$ cat src/rtl/ika2151_mixacc_if.sv
// ika2151_mixacc_if
//   Bundles the slot-rate sample bus and serial DAC outputs of the IKA2151
//   output mixer. Clock and reset are not part of the bundle.
//
//   Handshake semantics: there is no back-pressure. i_SND_VALID qualifies
//   i_SND/i_CH_MASK for the current slot only, and is consumed on every
//   enabled edge (i_CEN_n == 0). The sink is always ready. o_SH marks the
//   last bit of a channel word on o_SO.
//
//   master : sound source / test driver (drives i_*, observes o_*)
//   slave  : ika2151_mixacc (observes i_*, drives o_*)
interface ika2151_mixacc_if #(
  parameter int CH_N = 2,
  parameter int IN_W = 14
);
  logic            i_CEN_n;
  logic            i_SYNC;
  logic            i_FMT;
  logic            i_SND_VALID;
  logic [CH_N-1:0] i_CH_MASK;
  logic [IN_W-1:0] i_SND;
  logic            i_CLIP_CLR;
  logic            o_SO;
  logic [CH_N-1:0] o_SH;
  logic [CH_N-1:0] o_CLIP;

  modport master (
    output i_CEN_n, i_SYNC, i_FMT, i_SND_VALID, i_CH_MASK, i_SND, i_CLIP_CLR,
    input  o_SO, o_SH, o_CLIP
  );

  modport slave (
    input  i_CEN_n, i_SYNC, i_FMT, i_SND_VALID, i_CH_MASK, i_SND, i_CLIP_CLR,
    output o_SO, o_SH, o_CLIP
  );
endinterface

$ cat src/rtl/ika2151_mixacc.sv
// ika2151_mixacc
//   Multi-channel output accumulator and serial DAC formatter. Per-slot
//   samples are summed into CH_N accumulators over a SLOT_N-slot frame; at
//   the last slot each sum is saturated to 16 bits, formatted (YM3012-style
//   floating or linear) and serialised LSB first during the next frame,
//   channel c occupying slots c*W .. c*W+15 (W = SLOT_N/CH_N).
//
//   Ports:
//     i_EMUCLK : master clock, rising edge
//     i_MRST_n : asynchronous active-low reset
//     bus      : ika2151_mixacc_if.slave (clock enable, sync, sample bus,
//                format select, clip clear, o_SO/o_SH/o_CLIP)
module ika2151_mixacc #(
  parameter int CH_N   = 2,
  parameter int SLOT_N = 32,
  parameter int IN_W   = 14,
  parameter int ACC_W  = 19
) (
  input logic            i_EMUCLK,
  input logic            i_MRST_n,
  ika2151_mixacc_if.slave bus
);
  localparam int W  = SLOT_N / CH_N;
  localparam int SW = (SLOT_N > 1) ? $clog2(SLOT_N) : 1;
  localparam logic [SW-1:0]           SLOT_LAST = SW'(SLOT_N - 1);
  localparam logic signed [ACC_W-1:0] MAX_S     = ACC_W'(32767);
  localparam logic signed [ACC_W-1:0] MIN_S     = ACC_W'(-32768);

  logic [SW-1:0]              slot_q, slot_d;
  logic [CH_N-1:0][ACC_W-1:0] acc_q,  acc_d;
  logic [CH_N-1:0][15:0]      word_q, word_d;
  logic [CH_N-1:0]            clip_q, clip_d;
  logic [CH_N-1:0]            sh_q,   sh_d;
  logic                       so_q,   so_d;

  logic             en;
  logic             snap;
  logic [ACC_W-1:0] add;
  logic [ACC_W-1:0] total;
  logic [16:0]      sat_r;
  int               pos;

  // {clamped, s}
  function automatic logic [16:0] sat16(input logic [ACC_W-1:0] t);
    if ($signed(t) > MAX_S)      return {1'b1, 16'h7FFF};
    else if ($signed(t) < MIN_S) return {1'b1, 16'h8000};
    else                         return {1'b0, t[15:0]};
  endfunction

  // Floating word: 3-bit exponent over a 10-bit offset-binary mantissa.
  // The exponent is set by how many bits below the sign repeat it (max 6).
  function automatic logic [15:0] float_word(input logic [15:0] s);
    int         lead;
    logic       run;
    logic [2:0] e;
    logic [15:0] shv;
    lead = 0;
    run  = 1'b1;
    for (int i = 14; i >= 9; i--) begin
      if (run && (s[i] == s[15])) lead = lead + 1;
      else                        run  = 1'b0;
    end
    e   = 3'(7 - lead);
    shv = 16'($signed(s) >>> (e - 3'd1));
    return {e, ~s[15], shv[8:0], 3'b000};
  endfunction

  always_comb begin
    en     = ~bus.i_CEN_n;
    snap   = en & ~bus.i_SYNC & (slot_q == SLOT_LAST);
    slot_d = slot_q;
    acc_d  = acc_q;
    word_d = word_q;
    clip_d = clip_q;
    sh_d   = sh_q;
    so_d   = so_q;
    add    = '0;
    total  = '0;
    sat_r  = '0;
    pos    = 0;
    if (en) begin
      slot_d = (bus.i_SYNC || (slot_q == SLOT_LAST)) ? '0 : slot_q + 1'b1;
      clip_d = bus.i_CLIP_CLR ? '0 : clip_q;
      for (int ch = 0; ch < CH_N; ch++) begin
        add   = (bus.i_SND_VALID && bus.i_CH_MASK[ch]) ?
                {{(ACC_W-IN_W){bus.i_SND[IN_W-1]}}, bus.i_SND} : '0;
        total = acc_q[ch] + add;
        if (bus.i_SYNC) begin
          // Realign: discard the partial frame, keep the current sample.
          acc_d[ch] = add;
        end else if (snap) begin
          acc_d[ch] = '0;
          sat_r     = sat16(total);
          // A clip on the clear edge must survive, so set after clear.
          if (sat_r[16]) clip_d[ch] = 1'b1;
          word_d[ch] = bus.i_FMT ? sat_r[15:0] : float_word(sat_r[15:0]);
        end else begin
          acc_d[ch] = total;
        end
      end
      // Outputs follow the slot and words as they stand after this edge,
      // so a freshly snapshotted word starts shifting at slot 0.
      so_d = 1'b0;
      sh_d = '0;
      for (int ch = 0; ch < CH_N; ch++) begin
        pos = int'(slot_d) - ch * W;
        if ((pos >= 0) && (pos < 16)) so_d = word_d[ch][pos[3:0]];
        if (pos == 15) sh_d[ch] = 1'b1;
      end
    end
  end

  always_ff @(posedge i_EMUCLK or negedge i_MRST_n) begin
    if (!i_MRST_n) begin
      slot_q <= '0;
      acc_q  <= '0;
      word_q <= '0;
      clip_q <= '0;
      sh_q   <= '0;
      so_q   <= 1'b0;
    end else begin
      slot_q <= slot_d;
      acc_q  <= acc_d;
      word_q <= word_d;
      clip_q <= clip_d;
      sh_q   <= sh_d;
      so_q   <= so_d;
    end
  end

  assign bus.o_SO   = so_q;
  assign bus.o_SH   = sh_q;
  assign bus.o_CLIP = clip_q;
endmodule

$ cat src/flat_wrapper.sv
// flat-port wrapper written by rule: the top's interface ports become plain ports
module ika2151_mixacc_flat 
#(
  parameter int CH_N   = 2,
  parameter int SLOT_N = 32,
  parameter int IN_W   = 14,
  parameter int ACC_W  = 19
)
  (i_EMUCLK, i_MRST_n, bus_i_CEN_n, bus_i_SYNC, bus_i_FMT, bus_i_SND_VALID, bus_i_CH_MASK, bus_i_SND, bus_i_CLIP_CLR, bus_o_SO, bus_o_SH, bus_o_CLIP);
  ika2151_mixacc_if #(.CH_N(CH_N), .IN_W(IN_W)) bus_i ();
  input logic i_EMUCLK;
  input logic i_MRST_n;
  input wire logic [$bits(bus_i.i_CEN_n)-1:0] bus_i_CEN_n;
  input wire logic [$bits(bus_i.i_SYNC)-1:0] bus_i_SYNC;
  input wire logic [$bits(bus_i.i_FMT)-1:0] bus_i_FMT;
  input wire logic [$bits(bus_i.i_SND_VALID)-1:0] bus_i_SND_VALID;
  input wire logic [$bits(bus_i.i_CH_MASK)-1:0] bus_i_CH_MASK;
  input wire logic [$bits(bus_i.i_SND)-1:0] bus_i_SND;
  input wire logic [$bits(bus_i.i_CLIP_CLR)-1:0] bus_i_CLIP_CLR;
  output wire logic [$bits(bus_i.o_SO)-1:0] bus_o_SO;
  output wire logic [$bits(bus_i.o_SH)-1:0] bus_o_SH;
  output wire logic [$bits(bus_i.o_CLIP)-1:0] bus_o_CLIP;
  assign bus_i.i_CEN_n = bus_i_CEN_n;
  assign bus_i.i_SYNC = bus_i_SYNC;
  assign bus_i.i_FMT = bus_i_FMT;
  assign bus_i.i_SND_VALID = bus_i_SND_VALID;
  assign bus_i.i_CH_MASK = bus_i_CH_MASK;
  assign bus_i.i_SND = bus_i_SND;
  assign bus_i.i_CLIP_CLR = bus_i_CLIP_CLR;
  assign bus_o_SO = bus_i.o_SO;
  assign bus_o_SH = bus_i.o_SH;
  assign bus_o_CLIP = bus_i.o_CLIP;
  ika2151_mixacc #(.CH_N(CH_N), .SLOT_N(SLOT_N), .IN_W(IN_W), .ACC_W(ACC_W)) u_core (.i_EMUCLK(i_EMUCLK), .i_MRST_n(i_MRST_n), .bus(bus_i));
endmodule
$ cat config.mk
export PLATFORM = ihp-sg13g2
export DESIGN_NAME = ika2151_mixacc_flat
export DESIGN_NICKNAME = d
export VERILOG_FILES = /design/src/rtl/ika2151_mixacc_if.sv /design/src/rtl/ika2151_mixacc.sv /design/src/flat_wrapper.sv
export SDC_FILE = /design/constraint.sdc
export NUM_CORES = 1
export LEC_CHECK = 0
export BUFFER_PORTS_ARGS = -buffer_cell sg13g2_buf_2
export CAP_MARGIN = 40
export CORE_UTILIZATION = 40
export DETAILED_ROUTE_END_ITERATION = 7
export GPL_ROUTABILITY_DRIVEN = 0
export PLACE_DENSITY = 0.61
export RECOVER_POWER = 100
export SKIP_LAST_GASP = 1
export SLEW_MARGIN = 20
export SYNTH_ARGS = -nofsm -noshare
export SYNTH_HDL_FRONTEND = slang
export SYNTH_SLANG_ARGS = --single-unit
export TNS_END_PERCENT = 10
$ cat constraint.sdc
create_clock -name i_EMUCLK -period 4.1 [get_ports i_EMUCLK]
set_clock_uncertainty 0.2 [all_clocks]
set_input_delay 0.205 -clock i_EMUCLK [delete_from_list [all_inputs] [get_ports i_EMUCLK]]
set_output_delay 0.205 -clock i_EMUCLK [all_outputs]
set_load 0.01 [all_outputs]
==> flow_results.org, run 1 <==
** Placement
- Placement Setup Slack :: approximately 0.21 ns
- Detailed placement ended at an HPWL of 32200 um.
- Port Buf Inserts :: 27

** Cells and area
- Area of the multi-input gates :: 11900 um2
- Filler instances :: 2833
- Summing all flip-flop and latch instances after layout gives 3920 um2.
- Of the cells placed in the final design, the portion with a size suffix greater than 1 is 3.28%.
- Area grow syn2layout :: 2.58%
- Commonest non-fill, non-tap cells in the layout :: sg13g2_o21ai_1 (157), sg13g2_nor2_1 (148), sg13g2_buf_1 (147)
- NumNets Final :: 1490
- The number of antenna diodes in the final layout is 0.
- Leaving out fill and tap cells, the most frequent cell in the layout is sg13g2_o21ai_1.

** Min path
- Hold path cells :: 3
- The path class of the tightest hold or removal check is input pin to flop.
- For hold timing, the worst endpoint is u_core.word_q[15].
- Startpoint of the lowest-slack hold path :: bus_i_FMT

** Die
- Row generation in the floorplan step produced 55 rows.
- Core area :: around 44000 um2
- The design received a total of 0 well taps at floorplan.
- Top-Level Pins :: 28
- Die Width :: ~250 um
- Initial Utilization :: around two fifths
- From bottom edge to top edge, the die measures 246 um.
- Total Die Area :: 60300 um2

** Clock network
- Clock slew at reported path FFs :: 0.03 ns
- TritonCTS built the clock tree.
- Number of levels the H-tree was split into :: 4
- Clock buffer depth :: 2
- Total clock buffers created by CTS :: 17
- Number of clock sinks seen by CTS :: 80
- In this run the clock root is driven by a sg13g2_buf_8.
- Clk Latency, worst-skew pair :: about 0.3 ns

** Synth
- Summing the sequential cell areas from Yosys gives 22.1% of the chip area.
- Averaged over all synthesized cells, the footprint is around 12 um2.
- Post-synthesis register bit count :: 80
- Yosys warning count :: 1
- Number of library cell types mapped by synthesis :: 40
- When the netlist entered floorplanning its net count stood at approximately 1500.
- The cell area that synthesis handed to floorplanning was about 18000 um2.
- Cells after Synth :: approximately 1400

** Worst setup path
- Length in cells of the worst reg-to-reg path :: 16
- Critical path arrival :: 3.78 ns
- The critical path in this run is classified as input pin to flop.
- The worst register-to-register path begins at u_core.acc_q[0].
- The setup check on the worst reg-to-reg path leaves a slack of between 0.3 and 0.4 ns.
- Startpoint types :: input pin
- Kind of end point of the critical path :: flop
- Reg2Reg Capture Point :: u_core.word_q[7]
- Data required, critical path :: between 4 and 5 ns
- Of all nets on the critical path, the largest fanout is 8.

** Status
- The checks that failed: fanout limit.
- Run status :: finished with violations

** GRT
- In the global route stage, Metal3 resource usage came out at a little over an eighth.
- Overall global routing resource usage :: 8.88%
- The first global-routing pass estimated 64700 um of wire.
- For this run, global-route usage on Metal2 was measured as between 20% and 30%.
- Pin count of the biggest net entering global routing :: 17
- The via count of the first global-routing pass is 9941.
- Overflow after GRT :: 0
- Metal2 is the most crowded layer.
- Global routing used less than 1% of the available Metal4 tracks.
- The initial antenna violation count was 0.

** STA
- The number of pins exceeding their max-slew limit in the final report was 0.
- Maximum clock frequency :: about 0.26 GHz
- Number of max-fanout violations in the final report :: 1
- Setup slack on the critical path of the routed design comes to 0.297 ns.
- Transition at the pin with the smallest max-transition slack :: 0.445 ns
- Setup repair after global routing left no endpoint under its margin.
- Final hold violation count :: 0
- Setup total negative slack on the finished layout was measured at 0 ns.
- Time the final worst path needs with I/O delays and setup :: approximately 3.8 ns
- In this run the tightest slew margin relative to its limit is roughly 82%.
- Setup violations remaining at the end of the flow were counted as 0.
- Final clock period utilization by the worst path :: between 90 and 100%

** Power
- Combinational logic is responsible for ~38% of the overall power.
- In this run switching power makes up about a third of total power.
- Clock Power Share :: about a quarter
- Sequential cells account for ~37% of the total power.
- Power spread over the standard cell area amounts to 186 nW/um2.
- The analysis attributes to net switching a power of around 1100 uW.
- Internal power of the cells :: between 2000 and 2500 uW
- The analysis attributes to cell leakage a power of 1.66 uW.
- Across the VDD grid, the largest voltage drop is approximately 3.1 mV.

** Detailed routing
- The pre-antenna-repair detailed-routing pass consisted of 5 iterations.
- The count of nets left with antenna violations once routing finished came out at 0.
- For this block, the initial DRC count from the detailed router was 730.
- The detailed router placed approximately 10000 vias in this run.
- Summed over all layers, the routed wires come to roughly 41000 um.
- In the routed design, unresolved DRC markers number 0.
- Routed length on Metal4 :: around 2000 um
- Detail-routed via count per cell :: 7.10
- After detailed routing, the wire length on Metal2 is 21400 um.
- After detailed routing, the average wire length per cell comes to around 28 um.
- Metal3 wire length :: between 15000 and 20000 um

** Run
- Max-cap violations in this run came to 0.
==> cell usage after synthesis (all sizes together) <==
library cell	number	area, um2
xor2	20	290
nor4	10	120
nand4	23	250
xnor2	43	624
nand3	41	372
nor2b	19	176
a221oi	34	494
and2	39	356
or4	7	102
inv	55	299
nor2	148	1080
mux4	10	381
nor3	40	363
o21ai	157	1420
and3	12	152
or3	9	114
nand2b	28	259
buf	164	1560
nand2	138	1010
a21o	47	601
a22oi	91	987
and4	7	102
a21oi	123	1150
or2	19	172
dfrbpq	80	3920
mux2	72	1310
nand3b	5	63.5
==> final cells by class <==
cell class / instances / area share (%)
clock buffers: 17 / 4.12
multi-input cells: 1142 / 65.5
repair buffers: 171 / 7.18
inverters: 55 / 1.65
flip-flops and latches: 80 / 21.5
==> what timing repair did <==
action	4_1_cts	5_1_grt
resized for setup	0	0
endpoints found under the hold margin	7	0
hold buffers	3	0
setup buffers	0	1
endpoints found under the setup margin	0	1
==> critical path, cell delays in order <==
cell and delay [ns]:
sg13g2_dlygate4sd3_1 0.36, sg13g2_buf_1 0.13, sg13g2_buf_1 0.16, sg13g2_nand2b_1 0.11
sg13g2_nor4_1 0.11, sg13g2_a221oi_1 0.09, sg13g2_a21o_1 0.20, sg13g2_a221oi_1 0.36
sg13g2_or4_1 0.21, sg13g2_and4_1 0.21, sg13g2_a21oi_1 0.09, sg13g2_buf_1 0.15
sg13g2_nand4_1 0.09, sg13g2_a21oi_1 0.13, sg13g2_a221oi_1 0.17, sg13g2_buf_1 0.22
sg13g2_buf_1 0.27, sg13g2_mux4_1 0.29, sg13g2_nand2_1 0.05, sg13g2_nand3_1 0.09
sg13g2_a22oi_1 0.09
==> per-stage QoR <==
stage	hold WS (ns)	cell area, um2	utilization, %	power (uW)	std cells
final	0.0600	18200	41.6	3390	1465
after global routing	0.0448	18200	41.6	3570	1465
after CTS	0.0306	18200	41.7	3390	1464
after detailed placement	0.0742	17400	39.9	2520	1444
after global placement	0.0735	17400	39.9	2510	1444
after floorplan	0.0603	17700	-	2270	1441
==> kinds of logic after synthesis <==
kind of cell | after synthesis | share of synthesized area, %
AOI/OAI and AO/OA | 452 | 26.2
xor gates and xnor gates | 63 | 5.16
buffers and inverters | 219 | 10.5
DFF | 80 | 22.1
muxes | 82 | 9.53
and+or+nand+nor | 545 | 26.5
==> state kept, by name (all words and copies together), names as in the netlist <==
name,flops
u_core.acc_q,38
u_core.bus.o_SO,1
u_core.bus.o_CLIP,2
u_core.slot_q,5
u_core.word_q,32
u_core.bus.o_SH,2
==> how the worst max path moves through the flow <==
stage / from / endpoint / depth (start not counted)
global route: bus_i_SND[7] / u_core.word_q[25] / 21
CTS: u_core.acc_q[4] / u_core.word_q[7] / 16
floorplan: bus_i_SND_VALID / u_core.word_q[8] / 23
detailed placement: bus_i_SND_VALID / u_core.word_q[23] / 21
global placement: bus_i_SND_VALID / u_core.word_q[25] / 21
finish: bus_i_SND[7] / u_core.word_q[23] / 21
==> routing by layer <==
metal | vias to the layer above | share of wire [%]
Metal5 | - | 0.044
Metal4 | 4 | 4.8
Metal3 | 340 | 43
Metal2 | 4877 | 52
Metal1 | 5184 | -
==> power groups by stage <==
stage                     clock network, uW  logic (uW)  registers, uW
after floorplan                           0        1070           1200
final                                   857        1280           1250
after global placement                    0        1260           1260
after CTS                               870        1270           1250
after global routing                    905        1410           1260
after detailed placement                  0        1260           1260
Power figures use the tool's default switching activity.
==> run 2, diff against run 1 <==
- CAP_MARGIN: 40 -> 30
- CORE_MARGIN: not set -> 18
- PLACE_DENSITY: 0.61 -> 0.65
==> run 2 against run 1 <==
The flow still finishes with violations (fanout limit). Sequential power barely moved. Total power rose by 0.55%. Core utilization rose by 0.16 points. Non-clock buffer count rose by 4. Critical path type unchanged.
==> flow_results.org, run 2 (same netlist as run 1, synthesis figures left out) <==
** Run
- Maximum Capacitance Violations :: 0

** STA
- Final clock period utilization by the worst path :: between 90 and 100%
- Max-slew headroom :: 79.1%
- Time the final worst path needs with I/O delays and setup :: between 3 and 4 ns
- The number of pins exceeding their max-slew limit in the final report was 0.
- Summed over all failing endpoints, the final setup total negative slack is 0 ns.
- Worst Setup Slack, final :: 0.278 ns
- Setup violations remaining at the end of the flow were counted as 0.
- Final hold violation count :: 0
- Setup repair after global routing left no endpoint under its margin.
- Transition at the pin with the smallest max-transition slack :: between 0.5 and 0.6 ns
- Min Hold Slack :: ~0.027 ns
- Maximum clock frequency :: approximately 0.26 GHz
- Number of max-fanout violations in the final report :: 1

** GRT
- Entering global routing, the biggest net connects 17 pins.
- Number of antenna violations at the first check in global routing :: 0
- Vias in the first global route :: between 10000 and 15000
- Global routing used 8.96% of the available tracks.
- The first global-routing pass estimated 65600 um of wire.
- Overflow after GRT :: 0

** Power
- In this run switching power makes up between 30% and 40% of total power.
- Cell internal power was estimated by the tool at ~2300 uW.
- In this run the static leakage power is ~1.7 uW.
- Clock Power Share :: 25.1%
- Summed over all nets, the switching power comes to about 1100 uW.
- Power per standard cell area :: around 190 nW/um2
- Combinational logic is responsible for a little under two fifths of the overall power.
- Sequential share of power :: 36.6%
- Across the VDD grid, the largest voltage drop is between 3 and 4 mV.

** Die
- The initial utilization of the core area, before any placement, comes to roughly two fifths.
- Number of well-tap cells placed :: 0
- Top-Level Pins :: 28
- Y dimension of the die :: between 200 and 250 um
- Core area :: roughly 44000 um2
- Die Width :: about 250 um
- The floorplan step defined a die boundary enclosing 60800 um2.
- Site row count :: 55

** Cells and area
- Core Util, Final :: 41.8%
- Largest registers in the final layout :: u_core.acc_q x38, u_core.word_q x32, u_core.slot_q x5
- Biggest register :: u_core.acc_q
- Most frequent standard cell in the layout excluding fill and tap cells :: sg13g2_o21ai_1
- Post-layout instance count excluding filler cells :: 1469
- Flip-flop count of the largest register after layout :: 38
- Area grow syn2layout :: 2.97%
- Commonest non-fill, non-tap cells in the layout :: sg13g2_o21ai_1 (157), sg13g2_nor2_1 (148), sg13g2_buf_1 (148)
- ANT cells :: 0
- Fraction of final layout cells with drive strength greater than 1 :: approximately 3.5%
- NumNets Final :: 1494

** Clock network
- The cell sitting at the root of the clock tree is a sg13g2_buf_8.
- Clock slew at reported path FFs :: 0.03 ns
- Clk Latency, worst-skew pair :: between 0.3 and 0.4 ns
- Number of gates resized after cts :: 0
- TritonCTS built the clock tree.
- CTS saw 80 sinks.
- Number of levels the H-tree was split into :: 4
- The clock passes through at most 2 buffers.
- Counting the buffers created by CTS gives 17.

** Placement
- Placement Setup Slack :: ~0.25 ns
- The count of buffers added on input and output ports is 27.
- Detailed placement finished with a half-perimeter wire length of ~33000 um.
- Cell Count Post-Placement :: between 1000 and 1500

** Worst setup path
- The worst register-to-register path ends at u_core.word_q[4].
- Measured in cells, the most critical reg-to-reg path has a length of 16.
- Largest fanout on the critical path :: 7
- STA classifies the critical path startpoint as an input pin.
- In this run the critical register-to-register path is launched from u_core.acc_q[0].
- FF-to-FF setup slack :: ~0.36 ns
- Crit path kind :: input pin to flop
- Critical path origin :: bus_i_SND[1]
- Data arrives at the worst endpoint at 3.79 ns.
- STA classifies the critical path endpoint as a flop.
- Following the worst setup path forward leads to its endpoint at u_core.word_q[25].
- Data required, critical path :: slightly above 4 ns

** Status
- Failing checks :: fanout limit
- The flow ran to the end, but the final reports show violations.

** Detailed routing
- In the routed design, unresolved DRC markers number 0.
- The detailed router put a total of around 21000 um of wire on Metal2.
- Final antenna-violating net count :: 0
- Wire segments on Metal3 add up to 17600 um in the final route.
- After detailed routing, the number of vias per cell comes to between 7 and 8.
- After detailed routing, the average wire length per cell comes to about 28 um.
- Summed over all nets, wire length on Metal4 after detailed routing comes to between 2000 and 2500 um.
- After detailed routing, the total wire length is around 41000 um.
- The first detailed-routing pass ran for 5 iterations.
- DR top layer :: Metal5
- The routed layout has about 11000 vias.
- After the first detailed-routing iteration, the DRC count stood at between 800 and 900.

** Min path
- The worst hold path belongs to the class input pin to flop.
==> run 2: cell types whose count changed in the layout (fill, tap and decap cells not counted) <==
cell | previous run | this run
sg13g2_a21oi_1 | 122 | 120
sg13g2_mux2_1 | 72 | 71
sg13g2_a21oi_2 | 1 | 3
sg13g2_buf_1 | 147 | 148
sg13g2_mux2_2 | 0 | 1
sg13g2_dlygate4sd3_1 | 3 | 6
==> run 2: layout make-up <==
cell class	instances	area (um2)
clock buffers	17	749
fillers	2826	25400
inverters	55	299
multi-input cells	1142	11900
flip-flops and latches	80	3920
repair buffers	175	1360
==> run 2: power groups by stage <==
stage               clock (uW)  combinational (uW)  sequential (uW)
finish                     855                1300             1250
global route               904                1430             1260
CTS                        873                1290             1250
detailed placement           0                1280             1250
global placement             0                1260             1250
floorplan                    0                1070             1200
==> run 2: per-layer routing <==
metal,vias to the layer above,track usage [%]
Metal5,-,0
Metal4,4,0.0931
Metal3,468,13.4
Metal2,4941,23.5
Metal1,5201,-
==> run 2: what timing repair did <==
action / in CTS / in global routing
hold buffers: 6 / 0
setup buffers: 0 / 0
hold endpoints to repair: 9 / 0
==> run 2: worst min-delay path by stage <==
stage | depth (start not counted) | from | slack (ns) | end
4_1_cts | 3 | bus_i_SND[10] | 0.008 | u_core.acc_q[29]
3_3_place_gp | 2 | u_core.word_q[29] | 0.07 | u_core.word_q[29]
3_5_place_dp | 2 | u_core.word_q[29] | 0.08 | u_core.word_q[29]
5_1_grt | 3 | bus_i_SND[10] | 0.03 | u_core.acc_q[29]
6_report | 3 | bus_i_SND[10] | 0.03 | u_core.acc_q[29]
2_1_floorplan | 2 | u_core.word_q[13] | 0.06 | u_core.word_q[13]
==> run 2: worst max-delay path, stage by stage <==
cell and delay [ns]:
sg13g2_dlygate4sd3_1 0.35, sg13g2_buf_2 0.12, sg13g2_buf_1 0.14, sg13g2_nor2_1 0.06, sg13g2_or3_1 0.14, sg13g2_a221oi_1 0.27
sg13g2_o21ai_1 0.15, sg13g2_a221oi_1 0.26, sg13g2_or4_1 0.20, sg13g2_nand4_1 0.25, sg13g2_a21o_1 0.23, sg13g2_nor2_1 0.10
sg13g2_a21oi_1 0.05, sg13g2_a221oi_1 0.44, sg13g2_buf_1 0.32, sg13g2_mux2_1 0.22, sg13g2_a22oi_1 0.09, sg13g2_nand3_1 0.10
sg13g2_a22oi_1 0.10
==> run 2: per-stage QoR <==
step	area (um2)	power, uW
global route	18300	3590
floorplan	17700	2270
detailed placement	17500	2530
global placement	17500	2510
CTS	18300	3410
finish	18300	3410
